### config.mk
export PLATFORM = ihp-sg13g2
export DESIGN_NAME = uart_rx_flat
export DESIGN_NICKNAME = d
export VERILOG_FILES = /design/src/rtl/uart_pkg.sv /design/src/rtl/uart_rx_if.sv /design/src/rtl/uart_rx_sync.sv /design/src/rtl/uart_rx.sv /design/src/flat_wrapper.sv
export SDC_FILE = /design/constraint.sdc
export NUM_CORES = 1
export LEC_CHECK = 0
export BUFFER_PORTS_ARGS = -buffer_cell sg13g2_buf_2
export CAP_MARGIN = 20
export CORE_MARGIN = 18
export CORE_UTILIZATION = 54
export CTS_BUF_LIST = sg13g2_buf_8
export DETAILED_ROUTE_END_ITERATION = 16
export PLACE_DENSITY_LB_ADDON = 0.12
export SLEW_MARGIN = 20
export SYNTH_ARGS = -nofsm -noshare
export SYNTH_HDL_FRONTEND = slang
export SYNTH_HIERARCHICAL = 1
export SYNTH_SLANG_ARGS = --single-unit
### constraint.sdc
create_clock -name clk -period 1.1 [get_ports clk]
set_input_delay 0.22 -clock clk [delete_from_list [all_inputs] [get_ports clk]]
set_output_delay 0.22 -clock clk [all_outputs]
set_load 0.01 [all_outputs]
### src/rtl/uart_pkg.sv
// +----------------------------------------------------------------------+
// | uart_pkg                                                             |
// | Types and constants shared by the UART transmitter and receiver.     |
// | Rev 1.0 - initial release                                            |
// +----------------------------------------------------------------------+
`default_nettype none

package uart_pkg;

    localparam int DATA_BITS            = 8;
    localparam int DEFAULT_CLKS_PER_BIT = 16;

    // Encoding is shared with the transmitter so debug views line up.
    typedef enum logic [1:0] {
        IDLE  = 2'b00,
        START = 2'b01,
        DATA  = 2'b10,
        STOP  = 2'b11
    } uart_state_t;

    function automatic logic maj3(input logic a, input logic b, input logic c);
        return (a & b) | (a & c) | (b & c);
    endfunction

endpackage

`default_nettype wire

### src/rtl/uart_rx_if.sv
// +----------------------------------------------------------------------+
// | uart_rx_if                                                           |
// | Serial line in, recovered byte stream out.                           |
// | Rev 1.0 - initial release                                            |
// +----------------------------------------------------------------------+
`default_nettype none

interface uart_rx_if;
    import uart_pkg::*;

    logic                 rx_in;
    logic [DATA_BITS-1:0] data;
    logic                 data_valid;
    logic                 frame_err;
    logic                 busy;

    modport master (
        input  rx_in,
        output data,
        output data_valid,
        output frame_err,
        output busy
    );

    modport slave (
        output rx_in,
        input  data,
        input  data_valid,
        input  frame_err,
        input  busy
    );

endinterface

`default_nettype wire

### src/rtl/uart_rx_sync.sv
// +----------------------------------------------------------------------+
// | uart_rx_sync                                                         |
// | Two-flop synchroniser plus edge history; flags the start edge.       |
// | Optional macro: UART_RX_MAJORITY_EN exposes neighbouring samples.    |
// | Rev 1.0 - initial release                                            |
// +----------------------------------------------------------------------+
`default_nettype none

module uart_rx_sync (
    input  logic clk,
    input  logic rst_n,
    input  logic rx_in,
`ifdef UART_RX_MAJORITY_EN
    output logic rx_early,
    output logic rx_late,
`endif
    output logic rx_s,
    output logic fall
);

    logic r_meta;
    logic r_sync;
    logic r_hist;

    // Loading ones makes the line look idle, so reset never fakes a start edge.
    always_ff @(posedge clk) begin
        if (!rst_n) begin
            r_meta <= 1'b1;
            r_sync <= 1'b1;
            r_hist <= 1'b1;
        end else begin
            r_meta <= rx_in;
            r_sync <= r_meta;
            r_hist <= r_sync;
        end
    end

`ifdef UART_RX_MAJORITY_EN
    assign rx_early = r_meta;
    assign rx_late  = r_hist;
`endif
    assign rx_s = r_sync;
    assign fall = ~r_sync & r_hist;

endmodule

`default_nettype wire

### src/rtl/uart_rx.sv
// +----------------------------------------------------------------------+
// | uart_rx                                                              |
// | 8N1 receiver: mid-bit sampling, one-cycle valid / framing-err pulse. |
// | Optional macro: UART_RX_MAJORITY_EN (2-of-3 vote at each sample).    |
// | Rev 1.0 - initial release                                            |
// +----------------------------------------------------------------------+
`default_nettype none

module uart_rx
    import uart_pkg::*;
#(
    parameter int CLKS_PER_BIT = DEFAULT_CLKS_PER_BIT
) (
    input  logic      clk,
    input  logic      rst_n,
    uart_rx_if.master bus
);

    localparam int HALF_BIT = CLKS_PER_BIT / 2;
    localparam int CNT_W    = $clog2(CLKS_PER_BIT);

    localparam logic [CNT_W-1:0] c_cnt_half = CNT_W'(HALF_BIT - 1);
    localparam logic [CNT_W-1:0] c_cnt_last = CNT_W'(CLKS_PER_BIT - 1);
    localparam logic [2:0]       c_last_bit = 3'(DATA_BITS - 1);

    if (CLKS_PER_BIT < 4 || (CLKS_PER_BIT % 2) != 0) begin : g_bad_clks_per_bit
        $error("uart_rx: CLKS_PER_BIT must be even and >= 4");
    end

    logic w_rx_s;
    logic w_fall;
    logic w_sample;

`ifdef UART_RX_MAJORITY_EN
    logic w_rx_early;
    logic w_rx_late;

    uart_rx_sync u_sync (
        .clk      (clk),
        .rst_n    (rst_n),
        .rx_in    (bus.rx_in),
        .rx_early (w_rx_early),
        .rx_late  (w_rx_late),
        .rx_s     (w_rx_s),
        .fall     (w_fall)
    );

    // The first sync flop already holds the next cycle's rx_s, so the vote
    // is ready on the nominal cycle and latency does not move.
    assign w_sample = maj3(w_rx_late, w_rx_s, w_rx_early);
`else
    uart_rx_sync u_sync (
        .clk   (clk),
        .rst_n (rst_n),
        .rx_in (bus.rx_in),
        .rx_s  (w_rx_s),
        .fall  (w_fall)
    );

    assign w_sample = w_rx_s;
`endif

    uart_state_t          r_state;
    logic [CNT_W-1:0]     r_cnt;
    logic [2:0]           r_bit_idx;
    logic [DATA_BITS-1:0] r_shift;
    logic [DATA_BITS-1:0] r_data;
    logic                 r_valid;
    logic                 r_err;
    logic                 r_busy;

    always_ff @(posedge clk) begin
        if (!rst_n) begin
            r_state   <= IDLE;
            r_cnt     <= '0;
            r_bit_idx <= '0;
            r_shift   <= '0;
            r_data    <= '0;
            r_valid   <= 1'b0;
            r_err     <= 1'b0;
            r_busy    <= 1'b0;
        end else begin
            r_valid <= 1'b0;
            r_err   <= 1'b0;

            case (r_state)
                IDLE: begin
                    r_cnt     <= '0;
                    r_bit_idx <= '0;
                    if (w_fall) begin
                        r_state <= START;
                        r_busy  <= 1'b1;
                    end
                end

                START: begin
                    if (r_cnt == c_cnt_half) begin
                        r_cnt     <= '0;
                        r_bit_idx <= '0;
                        if (w_sample) begin
                            r_state <= IDLE;
                            r_busy  <= 1'b0;
                        end else begin
                            r_state <= DATA;
                        end
                    end else begin
                        r_cnt <= r_cnt + 1'b1;
                    end
                end

                DATA: begin
                    if (r_cnt == c_cnt_last) begin
                        r_cnt   <= '0;
                        // LSB arrives first, so after the last bit the byte is aligned.
                        r_shift <= {w_sample, r_shift[DATA_BITS-1:1]};
                        if (r_bit_idx == c_last_bit) begin
                            r_state <= STOP;
                        end else begin
                            r_bit_idx <= r_bit_idx + 3'd1;
                        end
                    end else begin
                        r_cnt <= r_cnt + 1'b1;
                    end
                end

                STOP: begin
                    if (r_cnt == c_cnt_last) begin
                        r_cnt   <= '0;
                        r_state <= IDLE;
                        r_busy  <= 1'b0;
                        if (w_sample) begin
                            r_data  <= r_shift;
                            r_valid <= 1'b1;
                        end else begin
                            r_err <= 1'b1;
                        end
                    end else begin
                        r_cnt <= r_cnt + 1'b1;
                    end
                end

                default: begin
                    r_state <= IDLE;
                    r_busy  <= 1'b0;
                end
            endcase
        end
    end

    assign bus.data       = r_data;
    assign bus.data_valid = r_valid;
    assign bus.frame_err  = r_err;
    assign bus.busy       = r_busy;

endmodule

`default_nettype wire

### src/flat_wrapper.sv
// flat-port wrapper written by rule: the top's interface ports become plain ports
module uart_rx_flat import uart_pkg::*;
#(
    parameter int CLKS_PER_BIT = DEFAULT_CLKS_PER_BIT
)
  (clk, rst_n, bus_rx_in, bus_data, bus_data_valid, bus_frame_err, bus_busy);
  uart_rx_if bus_i ();
  input  logic clk;
  input  logic rst_n;
  input wire logic [$bits(bus_i.rx_in)-1:0] bus_rx_in;
  output wire logic [$bits(bus_i.data)-1:0] bus_data;
  output wire logic [$bits(bus_i.data_valid)-1:0] bus_data_valid;
  output wire logic [$bits(bus_i.frame_err)-1:0] bus_frame_err;
  output wire logic [$bits(bus_i.busy)-1:0] bus_busy;
  assign bus_i.rx_in = bus_rx_in;
  assign bus_data = bus_i.data;
  assign bus_data_valid = bus_i.data_valid;
  assign bus_frame_err = bus_i.frame_err;
  assign bus_busy = bus_i.busy;
  uart_rx #(.CLKS_PER_BIT(CLKS_PER_BIT)) u_core (.clk(clk), .rst_n(rst_n), .bus(bus_i));
endmodule
==> flow_metrics.py, run 1 <==
metrics = {
    "die": {
        "die_x_um": 104.7,
        "fp.dieH_um": 104.7,
        "core_area_sq_um": 4380,
        "start_util_pct": 58.16,
        "n_tap_cell": 0,
        "rows": 17,
        "dieArea_sq_um": 10960,
        "io-pin-count": 14,
    },
    "timing": {
        "setup_tns_ns": 0,
        "maxSlewHeadroom_pct": 93.25,
        "drv_fanout": 0,
        "timing.final.hold_violations": 0,
        "fin_crit_sh_pct": 90.49,
        "worstMarginPinSlew_ns": 0.1692,
        "min_period_ns": 0.9954,
        "setup_violations": 0,
        "finalWorstSetupSlack_ns": 0.1046,
        "skew_ns": 0.002344,
        "rsz0062_at_grt": "no",
        "slew_violations": 0,
        "fmax_mhz": 1005,
    },
    "critical_path": {
        "worst_setup_path_end_kind": "register",
        "r2r_cells": 5,
        "cp_cell_sequence": "nand3_1 > nor3_2 > buf_1 > nand2b_1 > a21oi_1",
        "ff2ff_setup_slack_ns": 0.10,
        "cp_num_buf_inv": 1,
        "crit_family": "simple AND/OR/NAND/NOR gates",
        "critPathKind": "reg -> reg",
        "cp_max_fo": 8,
        "start_kind": "register",
        "r2r_start": "u_core/r_cnt[0]$_SDFF_PN0_",
        "critPathArrivalTime_ns": 1.03,
        "slowest_delay_ns": 0.22,
        "r2r_end": "u_core/r_shift[1]$_SDFFE_PN0P_",
        "crit_start": "u_core/r_cnt[0]$_SDFF_PN0_",
        "cp.required_ns": 1.14,
        "slowest_stage": "dfrbpq_1",
    },
    "power": {
        "power_frac_comb_pct": 1.7,
        "cellLeakagePower_uw": 0.09308,
        "p_switching_uw": 331.8,
        "finalPower_uw": 2473,
        "clockPowerShare_pct": 36.3,
        "seqPwrFrac_pct": 62.0,
        "pwr_density_cell_nw_per_um2": 796.5,
        "intPower_uw": 2141,
        "peakVddDrop_mv": 7.109,
        "swShare_pct": 13.42,
    },
    "cts": {
        "path_clk_slew_ns": 0.02,
        "cts_tree": "done",
        "cts.sinks": 31,
        "clk_path_buf_depth": 2,
        "cts_root_buffer": "buf_8",
        "cts_buffers": 9,
        "clock_latency_ns": 0.16,
        "htreeDepth": 3,
    },
    "routing": {
        "drtIter0Drc": 69,
        "drcViolationCount": 0,
        "drt-pass1-iter-count": 4,
        "vias_per_cell": 5.415,
        "dr_total_vias": 1083,
        "wire_per_inst_um": 18.54,
        "postRouteAntennaNets": 0,
        "wl_mm": 3.707,
    },
    "final_layout": {
        "fin_util_pct": 70.88,
        "multi_input_area_sq_um": 907.2,
        "regArea_sq_um": 1520,
        "fin_nets": 204,
        "drive_gt1_share_pct": 15.00,
        "area_growth_pct": 21.87,
        "insertedDiodeCount": 0,
        "fill_cells": 215,
        "design_area_sq_um": 3104,
    },
    "job": {
        "maxCapViolCount": 0,
    },
    "logic_synthesis": {
        "synth-seq-cells": 31,
        "ys_seq_area_share_pct": 59.62,
        "synth_ff_type": "dfrbpq_1",
        "synthTopCellsByCount": "dfrbpq_1, a21oi_1, nand2_1, nand2b_1, nor2_1",
        "ys_types": 26,
        "synthesis.instances": 143,
        "yosysTopAreaCellShare_pct": 59.62,
        "yosysMostFrequentCell": "dfrbpq_1",
        "synthTopCellsByArea": "dfrbpq_1, a21oi_1, nand2b_1",
        "synth_warnings": 5,
        "avgSynthCellArea_sq_um": 17.81,
        "syn_area_sq_um": 2547,
        "synth_top_cell_by_area": "dfrbpq_1",
    },
    "global_route": {
        "grt_antenna_before_repair": 0,
        "gr-usage-metal4_pct": 0.4482,
        "grt_max_degree": 9,
        "grt_pass1_vias": 1082,
        "busiest_layer": "Metal2",
        "grtUsageTotal_pct": 5.601,
        "grt_pass1_wl_mm": 6.372,
        "grtUsagemetal2_pct": 15.37,
        "grt_use_metal3_pct": 7.674,
        "overflow": 0,
    },
    "hold_path": {
        "hp-start": "bus_rx_in",
        "hold_class": "in -> reg",
        "holdPathEnd": "u_core/u_sync/r_meta$_SDFF_PN1_",
        "min_path_cells": 2,
    },
    "placed_design": {
        "place_ws_ns": 0.04807,
        "portBuffers": 13,
        "dp_hpwl_mm": 2.725,
        "place.gp.congestion": 0.4355,
        "placed_cell_area_sq_um": 2872,
    },
    "status": {
        "outcome": "finished clean",
    },
}
[layout by cell type (no fill, tap or decap), types with 2 or more instances in the layout]
cell and instances:
nand2b_1 19, xnor2_1 2, nand2_1 19, o21ai_1 6
and2_1 3, nor3_1 4, a21oi_1 19, nor3_2 2
nor2b_1 3, inv_1 7, nor2_1 7, dfrbpq_1 30
buf_8 9, nor4_1 2, buf_2 15, nand3_1 4
tiehi 31, buf_1 9
[flip-flops by register name (all words and copies together) (netlist names)]
name                   cells
u_core/r_bit_idx           3
u_core/u_sync/r_hist       1
u_core/bus.data_valid      1
u_core/r_cnt               4
u_core/u_sync/r_meta       1
u_core/r_shift             8
u_core/r_state             2
u_core/u_sync/rx_s         1
u_core/bus.busy            1
u_core/bus.data            8
u_core/bus.frame_err       1
[stage by stage]
step	instances	hold slack [ns]
after CTS	200	0.2125
final	200	0.2195
after global routing	200	0.2155
after floorplan	172	0.2517
after global placement	190	0.2633
after detailed placement	190	0.2661
[repair_timing]
action	4_1_cts	5_1_grt
gates resized for setup	0	3
setup endpoints to repair	0	10
hold buffers	0	0
setup buffers	0	0
[how the worst max path moves through the flow]
stage / end / slack (ns) / cells past startpoint
after global routing: u_core/r_shift[1]$_SDFFE_PN0P_ / 0.002 / 5
after global placement: u_core/r_bit_idx[2]$_SDFFE_PN0P_ / 0.12 / 5
after CTS: u_core/r_bit_idx[2]$_SDFFE_PN0P_ / 0.04 / 5
final: u_core/r_shift[1]$_SDFFE_PN0P_ / 0.10 / 5
after detailed placement: u_core/r_bit_idx[2]$_SDFFE_PN0P_ / 0.05 / 5
after floorplan: u_core/r_bit_idx[0]$_SDFFE_PN0P_ / 0.13 / 6
[layer usage]
layer	up-vias	wire, um
Metal3	26	1526
Metal4	0	192
Metal1	587	-
Metal5	-	0
Metal2	470	1987
[final cells by class]
| cell class | instances | share of cell area (%) |
|---|---|---|
| inverter | 6 | 1.052 |
| clock inverter | 1 | 0.1753 |
| sequential | 31 | 48.98 |
| tie | 31 | 7.247 |
| clock buffer | 9 | 6.838 |
| timing repair buffer | 24 | 6.487 |
| multi-input combinational | 98 | 29.22 |
[power groups by stage]
stage / Combinational (uW) / Sequential (uW) / Clock, uW
after floorplan: 27.1 / 1540 / 0
after global placement: 40.2 / 1540 / 0
after detailed placement: 40.3 / 1540 / 0
after CTS: 40.5 / 1530 / 918
after global routing: 48.8 / 1530 / 980
final: 42.5 / 1530 / 897
[cell families (layout without fill, tap and decap cells)]
logic type / Yosys count / count (layout) / synth area share, %
AO/OA/AOI/OAI: 28 / 28 / 10.40
buffers and inverters: 12 / 40 / 4.630
XOR/XNOR: 3 / 3 / 1.709
AND/OR/NAND/NOR: 67 / 67 / 23.08
other: 2 / 31 / 0.5698
flip-flops: 31 / 31 / 59.62
Power figures use the tool's default switching activity.
==> inputs of run 2 (changes only) <==
--- a/config.mk
+++ b/config.mk
@@ -11,7 +11,8 @@
 export CORE_UTILIZATION = 54
 export CTS_BUF_LIST = sg13g2_buf_8
 export DETAILED_ROUTE_END_ITERATION = 16
-export PLACE_DENSITY_LB_ADDON = 0.12
+export PLACE_DENSITY = 0.78
+export SKIP_LAST_GASP = 1
 export SLEW_MARGIN = 20
 export SYNTH_ARGS = -nofsm -noshare
 export SYNTH_HDL_FRONTEND = slang
==> flow_metrics.py, run 2 (same netlist as run 1, synthesis figures left out) <==
metrics = {
    "power": {
        "clockPowerShare_pct": 36.3,
        "p_switching_uw": 336.2,
        "swShare_pct": 13.57,
        "cellLeakagePower_uw": 0.09271,
        "pwr_density_cell_nw_per_um2": 790.7,
        "intPower_uw": 2141,
        "peakVddDrop_mv": 3.748,
        "power_frac_comb_pct": 1.9,
        "seqPwrFrac_pct": 61.8,
    },
    "critical_path": {
        "r2r_cells": 5,
        "start_kind": "register",
        "cp_max_fo": 5,
        "cp.required_ns": 1.13,
        "r2r_start": "u_core/r_cnt[0]$_SDFF_PN0_",
        "critPathKind": "reg -> reg",
        "r2r_end": "u_core/r_bit_idx[0]$_SDFFE_PN0P_",
        "ff2ff_setup_slack_ns": 0.08,
        "worst_setup_path_end_kind": "register",
        "critPathArrivalTime_ns": 1.05,
    },
    "timing": {
        "fmax_mhz": 981.0,
        "min_period_ns": 1.019,
        "setup_violations": 0,
        "slew_violations": 0,
        "drv_fanout": 0,
        "skew_ns": 0.002046,
        "fin_crit_sh_pct": 92.67,
        "timing.final.hold_violations": 0,
        "worstMarginPinSlew_ns": 0.2831,
        "maxSlewHeadroom_pct": 88.71,
    },
    "die": {
        "io-pin-count": 14,
        "core_area_sq_um": 4380,
        "dieArea_sq_um": 10960,
        "n_tap_cell": 0,
        "fp.dieH_um": 104.7,
        "rows": 17,
        "die_x_um": 104.7,
        "start_util_pct": 58.16,
    },
    "hold_path": {
        "hold_class": "in -> reg",
        "hp-start": "bus_rx_in",
        "min_path_cells": 2,
        "holdPathEnd": "u_core/u_sync/r_meta$_SDFF_PN1_",
    },
    "cts": {
        "cts_tree": "done",
        "cts_buffers": 9,
        "clock_latency_ns": 0.17,
        "postCtsHoldBufs": 0,
        "path_clk_slew_ns": 0.02,
        "cts_root_buffer": "buf_8",
        "clk_path_buf_depth": 2,
        "cts.sinks": 31,
        "htreeDepth": 3,
    },
    "routing": {
        "vias_per_cell": 5.252,
        "postRouteAntennaNets": 0,
        "dr_total_vias": 1082,
        "wl_metal2_mm": 2.136,
        "wl_mm": 3.725,
        "drt-pass1-iter-count": 4,
        "wl_metal4_um": 96,
        "drtIter0Drc": 41,
        "wire_per_inst_um": 18.08,
        "drcViolationCount": 0,
        "wl_metal3_mm": 1.491,
    },
    "final_layout": {
        "drive_gt1_share_pct": 13.11,
        "final_cell_mix": "dfrbpq_1, tiehi, nand2_1, nand2b_1, a21oi_1",
        "fin_util_pct": 71.54,
        "layout.cells.non_filler": 206,
        "fin_nets": 210,
        "area_growth_pct": 23.01,
        "insertedDiodeCount": 0,
        "design_area_sq_um": 3133,
    },
    "global_route": {
        "grt_max_degree": 9,
        "grt_antenna_before_repair": 0,
        "overflow": 0,
        "grtUsageTotal_pct": 5.380,
        "grt_pass1_wl_mm": 6.235,
        "grt_pass1_vias": 1072,
    },
    "placed_design": {
        "dp_hpwl_mm": 2.800,
        "placed_cells": 193,
        "place.gp.congestion": 0.4534,
        "portBuffers": 13,
        "placed_cell_area_sq_um": 2892,
    },
    "job": {
        "maxCapViolCount": 0,
    },
    "status": {
        "outcome": "finished clean",
    },
}
## run 2: how the worst max path moves through the flow
stage	start	slack, ns	to	cells after the start
floorplan	u_core/r_cnt[0]$_SDFF_PN0_	0.13	u_core/r_bit_idx[0]$_SDFFE_PN0P_	6
global placement	u_core/r_cnt[0]$_SDFF_PN0_	0.11	u_core/r_shift[3]$_SDFFE_PN0P_	5
detailed placement	u_core/r_cnt[0]$_SDFF_PN0_	0.05	u_core/r_shift[3]$_SDFFE_PN0P_	5
CTS	u_core/r_cnt[0]$_SDFF_PN0_	0.03	u_core/r_shift[3]$_SDFFE_PN0P_	5
global route	u_core/r_state[1]$_SDFFE_PN0P_	-0.003	u_core/r_bit_idx[0]$_SDFFE_PN0P_	5
finish	u_core/r_cnt[0]$_SDFF_PN0_	0.08	u_core/r_bit_idx[0]$_SDFFE_PN0P_	5
## run 2: worst max-delay path: stages, from the launching register on
cell and delay [ns]:
dfrbpq_1 0.22, nand3_1 0.17, buf_1 0.15, o21ai_1 0.13, and2_1 0.13, a221oi_1 0.09
## run 2: what timing repair did
item	4_1_cts	5_1_grt
setup buffers	0	3
setup endpoints to repair	0	7
gates resized for setup	0	1
## run 2: through the flow
step | hold WS (ns) | setup TNS [ns] | total power, uW | setup slack (ns)
3_3_place_gp | 0.2625 | 0 | 1586 | 0.1118
6_report | 0.2171 | 0 | 2478 | 0.08063
2_1_floorplan | 0.2517 | 0 | 1571 | 0.1286
4_1_cts | 0.2151 | 0 | 2497 | 0.03138
5_1_grt | 0.2095 | -0.004494 | 2558 | -0.002652
3_5_place_dp | 0.2675 | 0 | 1587 | 0.04596
## run 2: area by class of cell
class	count	area (sq um)
Clock buffer	9	212.3
Clock inverter	1	5.443
Fill cell	211	1246
Inverter	6	32.66
Multi-Input combinational cell	98	896.3
Sequential cell	31	1519
Tie cell	31	225.0
Timing Repair Buffer	30	243.1
## run 2: layer usage
layer | up-vias | GRT usage [%] | share of wire (%)
Metal1 | 592 | - | -
Metal2 | 465 | 14.61 | 57
Metal3 | 25 | 7.641 | 40
Metal4 | 0 | 0.2241 | 2.6
Metal5 | - | 0 | 0
## run 2: power by group through the flow
stage	combinational [uW]	sequential [uW]	clock [uW]
final	46.9	1530	900
after floorplan	27.1	1540	0
after global routing	54.3	1530	974
after detailed placement	44.3	1540	0
after global placement	43.1	1540	0
after CTS	44.4	1530	922
